==> src/rtl/udp_txbuf_reader.sv <==
// UDP TX buffer reader: fetches a header and payload from a word buffer
// and streams it out as a header handshake plus a byte stream.
module udp_txbuf_reader #(
    parameter int AWIDTH = 6
) (
    input  logic              clk,
    input  logic              rst,
    input  logic              txbuf_rel,
    output logic              txbuf_grant,
    output logic [AWIDTH-1:0] txbuf_addr,
    output logic              txbuf_ce,
    input  logic [31:0]       txbuf_rdata,
    output logic              hdr_valid,
    input  logic              hdr_ready,
    output logic [31:0]       hdr_dst_ip,
    output logic [15:0]       hdr_src_port,
    output logic [15:0]       hdr_dst_port,
    output logic [15:0]       hdr_len,
    output logic [7:0]        pl_data,
    output logic              pl_valid,
    input  logic              pl_ready,
    output logic              pl_last,
    output logic              len_err
);

    localparam int MAXLEN = ((1 << AWIDTH) - 3) * 4;

    typedef enum logic [2:0] {
        IDLE,
        RD_IP,
        RD_PORT,
        RD_LEN,
        HDR,
        PAYLOAD,
        DONE
    } state_t;

    state_t state_q, state_d;
    logic   ph_q, ph_d;

    logic              rd_pend_q;
    logic              cur_vld_q;
    logic              nxt_vld_q;
    logic [31:0]       cur_q;
    logic [31:0]       nxt_q;
    logic [1:0]        bsel_q;
    logic [15:0]       cnt_q;
    logic [15:0]       words_q;
    logic [AWIDTH-1:0] rd_addr_q;

    logic        issue;
    logic        beat;
    logic        take;
    logic        len_big;
    logic [15:0] len_in;
    logic [15:0] words_in;

    assign len_in   = txbuf_rdata[15:0];
    assign len_big  = {1'b0, len_in} > 17'(MAXLEN);
    assign words_in = 16'((17'(len_in) + 17'd3) >> 2);

    assign txbuf_grant = (state_q == IDLE);
    assign hdr_valid   = (state_q == HDR);
    assign pl_valid    = (state_q == PAYLOAD) && cur_vld_q;
    assign pl_last     = pl_valid && ((cnt_q + 16'd1) == hdr_len);
    assign pl_data     = cur_q[{bsel_q, 3'b000} +: 8];
    assign beat        = pl_valid && pl_ready;
    assign take        = beat && ((bsel_q == 2'd3) || pl_last);

    // State register; the phase bit splits RD_LEN into issue and capture.
    always_ff @(posedge clk) begin
        if (rst) begin
            state_q <= IDLE;
            ph_q    <= 1'b0;
        end else begin
            state_q <= state_d;
            ph_q    <= ph_d;
        end
    end

    // Next-state logic and buffer read requests.
    always_comb begin
        state_d    = state_q;
        ph_d       = 1'b0;
        txbuf_ce   = 1'b0;
        txbuf_addr = '0;
        issue      = 1'b0;
        unique case (state_q)
            IDLE: begin
                if (txbuf_rel) state_d = RD_IP;
            end
            RD_IP: begin
                txbuf_ce   = 1'b1;
                txbuf_addr = AWIDTH'(0);
                state_d    = RD_PORT;
            end
            RD_PORT: begin
                txbuf_ce   = 1'b1;
                txbuf_addr = AWIDTH'(1);
                state_d    = RD_LEN;
            end
            RD_LEN: begin
                if (!ph_q) begin
                    txbuf_ce   = 1'b1;
                    txbuf_addr = AWIDTH'(2);
                    ph_d       = 1'b1;
                end else if (len_big) begin
                    state_d = DONE;
                end else begin
                    state_d = HDR;
                end
            end
            HDR: begin
                if (hdr_ready)
                    state_d = (hdr_len == 16'd0) ? DONE : PAYLOAD;
            end
            PAYLOAD: begin
                issue = (words_q != 16'd0) && !rd_pend_q && !nxt_vld_q;
                if (issue) begin
                    txbuf_ce   = 1'b1;
                    txbuf_addr = rd_addr_q;
                end
                if (beat && pl_last) state_d = DONE;
            end
            DONE: begin
                state_d = IDLE;
            end
            default: begin
                state_d = IDLE;
            end
        endcase
    end

    // Header field capture and the oversize-length pulse.
    always_ff @(posedge clk) begin
        if (rst) begin
            hdr_dst_ip   <= '0;
            hdr_src_port <= '0;
            hdr_dst_port <= '0;
            hdr_len      <= '0;
            len_err      <= 1'b0;
        end else begin
            len_err <= (state_q == RD_LEN) && ph_q && len_big;
            if (state_q == RD_PORT)
                hdr_dst_ip <= txbuf_rdata;
            if (state_q == RD_LEN && !ph_q) begin
                hdr_src_port <= txbuf_rdata[31:16];
                hdr_dst_port <= txbuf_rdata[15:0];
            end
            if (state_q == RD_LEN && ph_q)
                hdr_len <= len_in;
        end
    end

    // Payload word pipeline: current word being emitted plus one prefetched.
    always_ff @(posedge clk) begin
        if (rst) begin
            rd_pend_q <= 1'b0;
            cur_vld_q <= 1'b0;
            nxt_vld_q <= 1'b0;
            cur_q     <= '0;
            nxt_q     <= '0;
            bsel_q    <= '0;
            cnt_q     <= '0;
            words_q   <= '0;
            rd_addr_q <= '0;
        end else if (state_q == RD_LEN && ph_q) begin
            rd_pend_q <= 1'b0;
            cur_vld_q <= 1'b0;
            nxt_vld_q <= 1'b0;
            bsel_q    <= '0;
            cnt_q     <= '0;
            words_q   <= words_in;
            rd_addr_q <= AWIDTH'(3);
        end else if (state_q == PAYLOAD) begin
            rd_pend_q <= issue;
            if (issue) begin
                rd_addr_q <= rd_addr_q + AWIDTH'(1);
                words_q   <= words_q - 16'd1;
            end
            if (beat) begin
                cnt_q  <= cnt_q + 16'd1;
                bsel_q <= bsel_q + 2'd1;
            end
            if (take) bsel_q <= '0;
            if (!cur_vld_q || take) begin
                cur_vld_q <= nxt_vld_q || rd_pend_q;
                if (nxt_vld_q)
                    cur_q <= nxt_q;
                else if (rd_pend_q)
                    cur_q <= txbuf_rdata;
                nxt_vld_q <= 1'b0;
            end else if (rd_pend_q) begin
                nxt_q     <= txbuf_rdata;
                nxt_vld_q <= 1'b1;
            end
        end
    end

endmodule

==> config.mk <==
export PLATFORM = asap7
export DESIGN_NAME = udp_txbuf_reader
export DESIGN_NICKNAME = d
export VERILOG_FILES = /design/src/rtl/udp_txbuf_reader.sv
export SDC_FILE = /design/constraint.sdc
export NUM_CORES = 1
export LEC_CHECK = 0
export BUFFER_PORTS_ARGS = -buffer_cell BUFx2_ASAP7_75t_R
export CAP_MARGIN = 20
export CORE_MARGIN = 3
export CORE_UTILIZATION = 30
export CORNER = WC
export CTS_CLUSTER_DIAMETER = 25
export DETAILED_ROUTE_END_ITERATION = 10
export GPL_TIMING_DRIVEN = 0
export PLACE_DENSITY = 0.59
export SYNTH_ARGS = -nofsm -noshare
export SYNTH_HDL_FRONTEND = slang
export SYNTH_SLANG_ARGS = --single-unit
==> constraint.sdc <==
# times in ps, capacitances in fF
create_clock -name clk -period 710 [get_ports clk]
set_input_delay 35.5 -clock clk [delete_from_list [all_inputs] [get_ports clk]]
set_output_delay 35.5 -clock clk [all_outputs]
set_load 2 [all_outputs]
==> results of run 1 <==
==> worst paths after layout <==
path	endpoint	slack, ps
max	cur_q[27]	19
min	cur_q[27]	3
max reg2reg	cur_q[27]	19
min reg2reg	cur_q[29]	99
==> cells in the final DEF, fill, tap and decap left out, types with 12 or more instances in the layout <==
master,count
AND2x2,30
OR3x1,26
NAND2x1,96
AOI211x1,35
BUFx16f,16
OAI21x1,43
XOR2x2,17
BUFx2,370
BUFx6f,15
NOR2x1,24
XNOR2x2,30
OA21x2,48
OA211x2,135
AND3x1,27
DFFHQNx1,192
AO21x1,70
INVx1,152
AND4x1,12
OR2x2,60
==> per-layer routing <==
| metal | global-route usage, % | part of all wire, % | vias up |
|---|---|---|---|
| M4 | 2.19 | 9.6 | 112 |
| M3 | 11.9 | 47 | 587 |
| M2 | 13.3 | 39 | 6300 |
| M6 | 0 | 0 | 0 |
| M5 | 1.96 | 4.1 | 0 |
| M7 | 0 | 0 | - |
| M1 | - | - | 4486 |
==> layout make-up <==
class / count / area (sq um) / share of cell area (%)
buffer: 218 / 17.0 / 9.37
clock buffer: 20 / 5.70 / 3.14
clock inverter: 12 / 2.81 / 1.55
inverter: 152 / 6.65 / 3.66
multi-input combinational: 699 / 75.6 / 41.6
sequential: 192 / 56.0 / 30.8
tap: 166 / 4.84 / 2.66
timing repair buffer: 177 / 13.1 / 7.19
==> kinds of logic after synthesis <==
| logic type | synth area share, % |
|---|---|
| buffers and inverters | 15.1 |
| and+or+nand+nor | 18.1 |
| AOI/OAI and AO/OA | 25.7 |
| xor gates and xnor gates | 4.87 |
| DFF | 36.2 |
| adders and majority gates | 0.0848 |
==> sequential cells by signal, summed over array words and instances (netlist names), 2 cells and up <==
register,count
cur_q,32
hdr_dst_ip,32
nxt_q,32
cnt_q,16
hdr_dst_port,16
hdr_len,16
hdr_src_port,16
words_q,16
rd_addr_q,6
state_q,3
bsel_q,2
==> through the flow <==
step                utilization, %  hold WS, ps  setup slack, ps  instance area [sq um]  instances
finish                        35.7         2.85             18.7                    182       1636
floorplan                        -         55.1             70.5                    155       1263
CTS                           35.4        0.432             3.52                    180       1623
global placement              33.2         94.8             15.7                    169       1555
global route                  35.7         2.13             2.21                    182       1636
detailed placement            33.2         94.6             18.8                    169       1555
==> power groups by stage <==
stage	combinational [mW]	clock, mW	sequential, mW
floorplan	0.0576	0	0.281
global placement	0.0829	0	0.281
detailed placement	0.0829	0	0.281
CTS	0.0860	0.261	0.273
global route	0.0900	0.270	0.273
finish	0.0851	0.258	0.273
==> worst max-delay path: stages (launching register included) <==
cell      delay (ps)
DFFHQNx1          82
BUFx6f            36
OR4x2             88
OR4x1             64
BUFx3             39
XNOR2x2           43
AOI22x1           26
AND5x2            71
AOI21x1           29
BUFx6f            38
BUFx3             40
BUFx6f            36
OA21x2            39
AOI211x1          21
==> repair_timing <==
item	CTS	global route
hold buffers	36	0
endpoints found under the hold margin	31	0
setup endpoints to repair	0	62
resized for setup	0	15
setup buffers	0	13
==> key figures, run 1 <==
Logic synthesis
  • Largest cells by area after synthesis: DFFHQNx1, OA211x2, BUFx2
  • Sequential share of the synthesized area: between 30 and 40%
  • Most frequent cell after synthesis: BUFx2
  • Leading area contributor after synthesis: DFFHQNx1
  • Synthesized cell area: around 150 sq um
  • Synth Net Count: 1300
  • Cells after Synth: between 1000 and 1500
  • Synth warnings: 1
  • Yosys reg bits: between 150 and 200
  • Top-area cell type share of the netlist area: between 30% and 40%
  • Avg Cell Area, Syn: roughly 0.12 sq um
  • Post-synth top cells: BUFx2, DFFHQNx1, INVx1
  • Ys async rst share: 0%
  • Count of different cell masters after synthesis: 32
  • Main flop type after synthesis: DFFHQNx1

Floorplan
  • Initial Util: 30.5%
  • Core area: 508 sq um
  • I/O Pins: 137
  • Die area: 825 sq um
  • Die H: 28.7 um
  • Row Count: 83
  • Horiz. Die Dim: 28.7 um

Min path
  • Hold Path Class: in2reg
  • Hold Path Origin: txbuf_rdata[27]
  • Worst hold stages: 4

Route
  • Wire per inst: 2.58 um
  • DR pass1 iterations: 4
  • Routed M2 length: about 1.7 mm
  • Violation count after the first detailed-route iteration: 176
  • Vias: between 10000 and 15000
  • WL final: about 4.2 mm
  • Remaining antenna violation count: 0
  • Remaining DRCs: 0
  • M3 wire length: about 2.0 mm
  • M4 wire len: roughly 400 um
  • Routed vias/inst: 7.02

Finish
  • Ant. Diodes: 0
  • Fillers: 2356
  • Area growth, synth to finish: 17.3%
  • Nets: 1494
  • Share of cells above drive strength 1: 51.2%

CTS
  • CTS Buf Count: 17
  • Clock sink count: 192
  • H-tree levels: 4
  • Clock Latency Late Sink: 119 ps
  • CTS tree: done
  • Maximum root-to-sink buffer count: 2
  • Clk slew on worst S/H paths: 21 ps
  • Root buffer cell: BUFx8

GRT
  • Number of global-route vias before repair: just over 10000
  • Global-route wire length before repair: a little over 6 mm
  • Largest net degree at the start of global routing: 19
  • GRT Total Usage: 6.04%
  • Grt total ovfl: 0

Setup path
  • Crit. End Element: flop
  • Crit-path max FO: 10
  • Critical Path AT: slightly below 800 ps
  • Worst R2R Path Depth: 13
  • Reg-to-reg startpoint: cnt_q[0]
  • Startpoint class of the critical path: flop
  • Worst EP required: 794 ps
  • Critical Path Start: cnt_q[0]
  • Crit Path Class: reg2reg

STA
  • Post-layout minimum cycle time: 691 ps
  • Slew @ Worst Pin: 107 ps
  • Fin crit share: 97.4%
  • Worst Clk Skew: roughly 12 ps
  • Setup violators final: 0
  • Fin. Hold Viols: 0
  • Slew headroom: 66.4%
  • Max-slew violations: 0
  • Setup TNS: 0 ps
  • RSZ-0062 raised after global routing: false
  • Max Clock Freq: 1450 MHz

Flow run
  • Max-cap violations: 0

Pwr
  • Combinational Power Share: 13.8%
  • Net Sw Power: 0.162 mW
  • Pleak: ~2800 nW
  • Max rail drop VDD: 1.67 mV
  • Power per cell area: 3390 mW/mm^2
  • Register share of total power: 44.3%
  • Internal power: about 0.45 mW
  • Post-layout total power: between 0.6 and 0.7 mW
  • Switch share: 26.3%
  • Clock network power share: about two fifths

Placed design
  • Hpwl dp: 3.23 mm
  • Final GP Congestion: 0.557
  • Port Buf Inserts: 126

Outcome
  • Status: complete, no violations
Power figures use the tool's default switching activity.
==> inputs of run 2 (changes only) <==
Settings changed: CELL_PAD_IN_SITES_DETAIL_PLACEMENT set to 0, CELL_PAD_IN_SITES_GLOBAL_PLACEMENT set to 1, PLACE_DENSITY 0.59 to 0.68, TNS_END_PERCENT set to 50.
==> run 2 against run 1 <==
  * First-iteration DRC count up 56%
  * Sequential power about the same
  * Total power up 5.3%
  * Worst setup slack worse by 4.1 ps
  * Die area unchanged
  * Non-clock buffer count up 3
  * Utilization down 0.069 points
  * Clock power up 12%
  * Combinational power up 0.5%
  * Clock skew down 2.2 ps
==> key figures, run 2 (synthesized netlist as in run 1, its figures left out) <==
Outcome
  • Status: complete, no violations

Placed design
  • Port Buf Inserts: 126 (unchanged)
  • Hpwl dp: 3.29 mm (+1.8%)
  • Final GP Congestion: 0.554 (-0.41%)

Setup path
  • Crit-path max FO: 10 (unchanged)
  • Crit. End Element: flop
  • Critical Path AT: 789 ps (+13 ps)
  • Worst EP required: 804 ps (+9 ps)
  • Startpoint class of the critical path: flop
  • Crit Path Class: reg2reg

CTS
  • H-tree levels: 4 (unchanged)
  • Clk slew on worst S/H paths: 21 ps (about the same)
  • Clock sink count: 192 (unchanged)
  • CTS tree: done
  • Clock Latency Late Sink: 117 ps (about the same)
  • Root buffer cell: BUFx8
  • CTS Buf Count: 17 (unchanged)
  • Maximum root-to-sink buffer count: 2 (unchanged)

Route
  • Wire per inst: 2.64 um (+2.4%)
  • DR pass1 iterations: 4 (unchanged)
  • Remaining DRCs: 0 (unchanged)
  • Routed vias/inst: 6.96 (-0.87%)
  • WL final: 4.32 mm (+2.6%)
  • Remaining antenna violation count: 0 (unchanged)
  • Vias: 11400 (-0.69%)
  • Violation count after the first detailed-route iteration: 274 (+56%)

Finish
  • Register area: 56.0 sq um (unchanged)
  • Area growth, synth to finish: 17.1%
  • Nets: 1497 (+0.20%)
  • Fillers: 2451 (+4.0%)
  • Commonest non-fill, non-tap cells in the layout: BUFx2, DFFHQNx1, INVx1
  • Share of cells above drive strength 1: 51.3% (+0.099 points)
  • Biggest regs: cur_q (32), hdr_dst_ip (32), nxt_q (32)
  • Multi-input logic area: 75.5 sq um (about the same)
  • Ant. Diodes: 0 (unchanged)
  • Commonest non-fill, non-tap cell in the layout: BUFx2

Floorplan
  • Die area: 825 sq um (unchanged)
  • Horiz. Die Dim: 28.7 um (unchanged)
  • I/O Pins: 137 (unchanged)
  • Row Count: 83 (unchanged)
  • Die H: 28.7 um (unchanged)
  • Initial Util: 30.5% (unchanged)
  • Core area: 508 sq um (unchanged)

Pwr
  • Switch share: 23.9% (-2.4 points)
  • Max rail drop VDD: 1.73 mV (+3.5%)
  • Clock network power share: 44.7% (+2.8 points)
  • Pleak: 2800 nW (+0.42%)
  • Combinational Power Share: 13.2% (-0.6 points)
  • Register share of total power: 42.1% (-2.2 points)
  • Net Sw Power: 0.155 mW (-4.3%)
  • Internal power: 0.491 mW (+8.8%)
  • Power per cell area: 3580 mW/mm^2 (+5.5%)

STA
  • Post-layout minimum cycle time: 695 ps (+4.09 ps)
  • WHS: 3.47 ps (+0.620 ps)
  • Setup violators final: 0 (unchanged)
  • Fin crit share: 97.9% (+0.58 points)
  • Slew headroom: 64.9% (-1.6 points)
  • Setup TNS: 0 ps (unchanged)
  • Fin. Hold Viols: 0 (unchanged)
  • Slew @ Worst Pin: 112 ps (+4.99 ps)
  • Max Clock Freq: 1440 MHz (-0.59%)
  • Max-slew violations: 0 (unchanged)
  • Worst Clk Skew: 9.57 ps (-2.23 ps)
  • RSZ-0062 raised after global routing: true

GRT
  • Number of global-route vias before repair: 10300 (-0.61%)
  • Largest net degree at the start of global routing: 17 (-2)
  • Global-route wire length before repair: 6.26 mm (+1.9%)
  • GRT Total Usage: 6.21% (+0.18 points)
  • Grt total ovfl: 0 (unchanged)

Flow run
  • Max-cap violations: 0 (unchanged)

Min path
  • Hold Path Class: in2reg
## run 2: changes by cell type in the layout (fill, tap and decap cells not counted), moves of 3 or more
cell / before / now
BUFx24: 0 / 4
BUFx3: 10 / 18
BUFx6f: 15 / 7
CKINVDCx5p33: 4 / 0
INVx3: 1 / 4
## run 2: metrics by stage
stage	setup WS (ps)	util [%]	cells	power, mW	instance area (sq um)
detailed placement	14.9	33.2	1555	0.365	169
floorplan	70.5	-	1263	0.339	155
CTS	1.04	35.4	1626	0.654	180
finish	14.6	35.7	1639	0.649	181
global route	-4.30	35.7	1639	0.666	181
global placement	11.5	33.2	1555	0.365	169
## run 2: repair_timing
item	in CTS	in global routing
gates resized for setup	0	8
hold buffers	39	0
setup buffers	0	15
hold endpoints to repair	32	0
setup endpoints to repair	0	62
## run 2: final timing paths
check             startpoint  depth (start not counted)  slack (ps)   endpoint
min reg2reg        cur_q[26]                          2         100  cur_q[26]
max                 cnt_q[0]                         14          15  nxt_q[19]
max reg2reg         cnt_q[0]                         14          15  nxt_q[19]
min          txbuf_rdata[23]                          4           3  cur_q[23]
## run 2: per-layer routing
metal / share of wire (%) / wire [um] / GRT usage (%)
M2: 40 / 1720 / 13.7
M6: 0 / 0 / 0
M7: 0 / 0 / 0
M5: 4.2 / 182 / 2.02
M3: 47 / 2050 / 12.3
M4: 8.6 / 371 / 2.22
## run 2: layout make-up
class	count	share of cell area [%]
tap	166	2.67
inverter	152	3.67
multi-input combinational	699	41.7
clock buffer	25	4.15
timing repair buffer	180	7.31
buffer	218	9.19
clock inverter	7	0.466
sequential	192	30.9
## run 2: power groups by stage
stage                     Clock [mW]  Combinational, mW  Sequential (mW)
after detailed placement           0             0.0834            0.281
after global placement             0             0.0833            0.281
after global routing           0.302             0.0906            0.273
after floorplan                    0             0.0576            0.281
after CTS                      0.294             0.0866            0.273
final                          0.290             0.0855            0.273
## run 2: worst max-delay path, stage by stage, from the launching register on
cell,delay (ps)
DFFHQNx1,80
BUFx6f,33
OR4x2,89
BUFx6f,39
BUFx2,41
AND4x1,33
OA21x2,36
OA21x2,37
OA211x2,60
AOI21x1,46
BUFx3,42
BUFx3,38
AO21x1,32
OA211x2,38
BUFx2,26
==> inputs of run 3 (changes only) <==
Settings changed: BUFFER_PORTS_ARGS -buffer_cell BUFx2_ASAP7_75t_R to unset, DONT_BUFFER_PORTS set to 1, PLACE_DENSITY 0.68 to 0.65.
==> run 3 against run 2 <==
  * Global-route usage about the same
  * Flip-flop and latch count unchanged
  * Total power shrank 3.6%
  * Combinational power fell by 11%
  * Final cell count fell by 5.5%
  * Sequential share of layout area grew 1.1 points
  * Worst setup slack improved by 8.1 ps
  * Clock skew decreased by 0.15 ps
  * Non-clock buffer count is 90 lower
  * Clock-buffer cell count decreased by 3
==> key figures, run 3 (synthesized netlist as in run 1, its figures left out) <==
Setup path
  • Worst R2R Path Depth: 13 (-1)
  • Crit. End Element: flop
  • Critical Path AT: 795 ps (+6 ps)
  • Reg2Reg Setup Slack: 23 ps (+8 ps)
  • Worst EP required: 818 ps (+14 ps)
  • Crit Path Class: reg2reg
  • Reg-to-reg startpoint: cnt_q[0]
  • Crit-path max FO: 10 (unchanged)
  • Startpoint class of the critical path: flop
  • Worst r2r dst: nxt_q[14]

Pwr
  • Power per cell area: 3570 mW/mm^2 (-0.14%)
  • Pleak: 2620 nW (-6.3%)
  • Max rail drop VDD: 1.73 mV (-0.27%)
  • Post-layout total power: 0.625 mW (-3.6%)

GRT
  • Global-route wire length before repair: 6.22 mm (-0.64%)
  • Number of global-route vias before repair: 9837 (-4.4%)
  • Grt total ovfl: 0 (unchanged)
  • Largest net degree at the start of global routing: 18 (+1)
  • GRT Total Usage: 6.22% (about the same)

Route
  • Remaining antenna violation count: 0 (unchanged)
  • Wire per inst: 2.82 um (+7.0%)
  • Vias: 11200 (-2.0%)
  • WL final: 4.37 mm (+1.1%)
  • Violation count after the first detailed-route iteration: 242 (-12%)
  • Routed vias/inst: 7.22 (+3.7%)
  • Remaining DRCs: 0 (unchanged)
  • DR pass1 iterations: 5 (+1)

Floorplan
  • Core area: 508 sq um (unchanged)
  • Die H: 28.7 um (unchanged)
  • I/O Pins: 137 (unchanged)
  • Die area: 825 sq um (unchanged)
  • Initial Util: 30.5% (unchanged)
  • Horiz. Die Dim: 28.7 um (unchanged)
  • Row Count: 83 (unchanged)

Min path
  • Worst hold stages: 3 (-1)
  • Hold Path Class: in2reg
  • Hold endpoint: cur_q[13]
  • Hold Path Origin: txbuf_rdata[13]

STA
  • Worst Clk Skew: 9.42 ps (-0.154 ps)
  • Max Clock Freq: 1460 MHz (+1.2%)
  • Slew @ Worst Pin: 109 ps (-3.86 ps)
  • RSZ-0062 raised after global routing: false
  • Post-layout minimum cycle time: 687 ps (-8.14 ps)
  • Max-slew violations: 0 (unchanged)
  • Setup TNS: 0 ps (unchanged)
  • Setup violators final: 0 (unchanged)
  • Fin crit share: 96.8% (-1.1 points)
  • Fin. Hold Viols: 0 (unchanged)
  • Slew headroom: 66.1% (+1.2 points)

Placed design
  • Hpwl dp: 3.27 mm (-0.62%)
  • Port Buf Inserts: 0 (-100%)
  • Cell Area, Placed: 160 sq um (-5.4%)
  • Final GP Congestion: 0.565 (+1.9%)

CTS
  • Root buffer cell: BUFx8
  • Clk slew on worst S/H paths: 22 ps (about the same)
  • Clock Latency Late Sink: 118 ps (about the same)
  • CTS tree: done
  • CTS Buf Count: 17 (unchanged)
  • H-tree levels: 4 (unchanged)
  • Maximum root-to-sink buffer count: 2 (unchanged)
  • Clock sink count: 192 (unchanged)

Finish
  • Post-layout util: 34.4% (-1.2 points)
  • Biggest regs: cur_q (32), hdr_dst_ip (32), nxt_q (32)
  • Nets: 1407 (-6.0%)
  • Area growth, synth to finish: 13.0%
  • Commonest non-fill, non-tap cells in the layout: BUFx2, DFFHQNx1, INVx1
  • Ant. Diodes: 0 (unchanged)
  • Commonest non-fill, non-tap cell in the layout: BUFx2
  • Design area: 175 sq um (-3.5%)
  • Share of cells above drive strength 1: 48.1% (-3.2 points)

Flow run
  • Max-cap violations: 0 (unchanged)

Outcome
  • Status: complete, no violations
run 3: cell count changes in the layout (fill, tap and decap cells not counted), sizes merged:
cell	delta
CKINVDC	+1
BUF	-93
INV	+2
run 3: how the worst max path moves through the flow:
stage / endpoint / from / cells past startpoint / slack, ps
global placement: nxt_q[25] / cnt_q[0] / 12 / 9
global route: nxt_q[20] / cnt_q[0] / 13 / 2
CTS: cur_q[27] / cnt_q[0] / 12 / 3
detailed placement: cur_q[27] / cnt_q[0] / 12 / 12
finish: nxt_q[14] / cnt_q[0] / 13 / 23
floorplan: nxt_q[9] / cnt_q[0] / 12 / 70
run 3: metrics by stage:
stage               std cells  hold WS (ps)  setup WS [ps]
global placement         1429          57.6           9.09
global route             1549          1.84           1.55
floorplan                1263          55.1           70.5
finish                   1549          6.27           22.8
detailed placement       1429          57.6           12.4
CTS                      1532        0.0489           2.53
run 3: power by group:
group / internal [mW] / total (mW) / switching [mW]
clock: 0.164 / 0.276 / 0.112
combinational: 0.0334 / 0.0763 / 0.0409
sequential: 0.268 / 0.273 / 0.00467
run 3: cell type report:
type,count,area [sq um]
fill,2413,333
tap,166,4.84
clock inverter,10,1.46
multi-input combinational,699,75.7
buffer,219,16.9
clock buffer,22,6.62
sequential,192,56.0
timing repair buffer,89,6.81
inverter,152,6.65
run 3: timing repair:
| action | CTS | global route |
|---|---|---|
| setup endpoints to repair | 0 | 60 |
| setup buffers | 0 | 14 |
| resized for setup | 0 | 22 |
| hold buffers | 71 | 0 |
| hold endpoints to repair | 103 | 0 |
run 3: critical path, cell delays in order (launching register included):
cell and delay, ps:
DFFHQNx1 80, BUFx6f 35, OR4x1 86, BUFx3 45, OR2x6 43, OR4x1 59, AO21x1 34, OA211x2 68
AOI21x1 34, BUFx6f 38, NAND2x2 21, BUFx3 46, OA211x2 52, BUFx2 30
run 3: routing by layer:
metal  global-route usage, %  wire (um)  up-vias
M1                         -          -     4312
M2                      12.9       1650     6162
M3                      12.4       2070      585
M4                      2.66        440      121
M5                      2.34        210        0
M6                         0          0        0
M7                         0          0        -
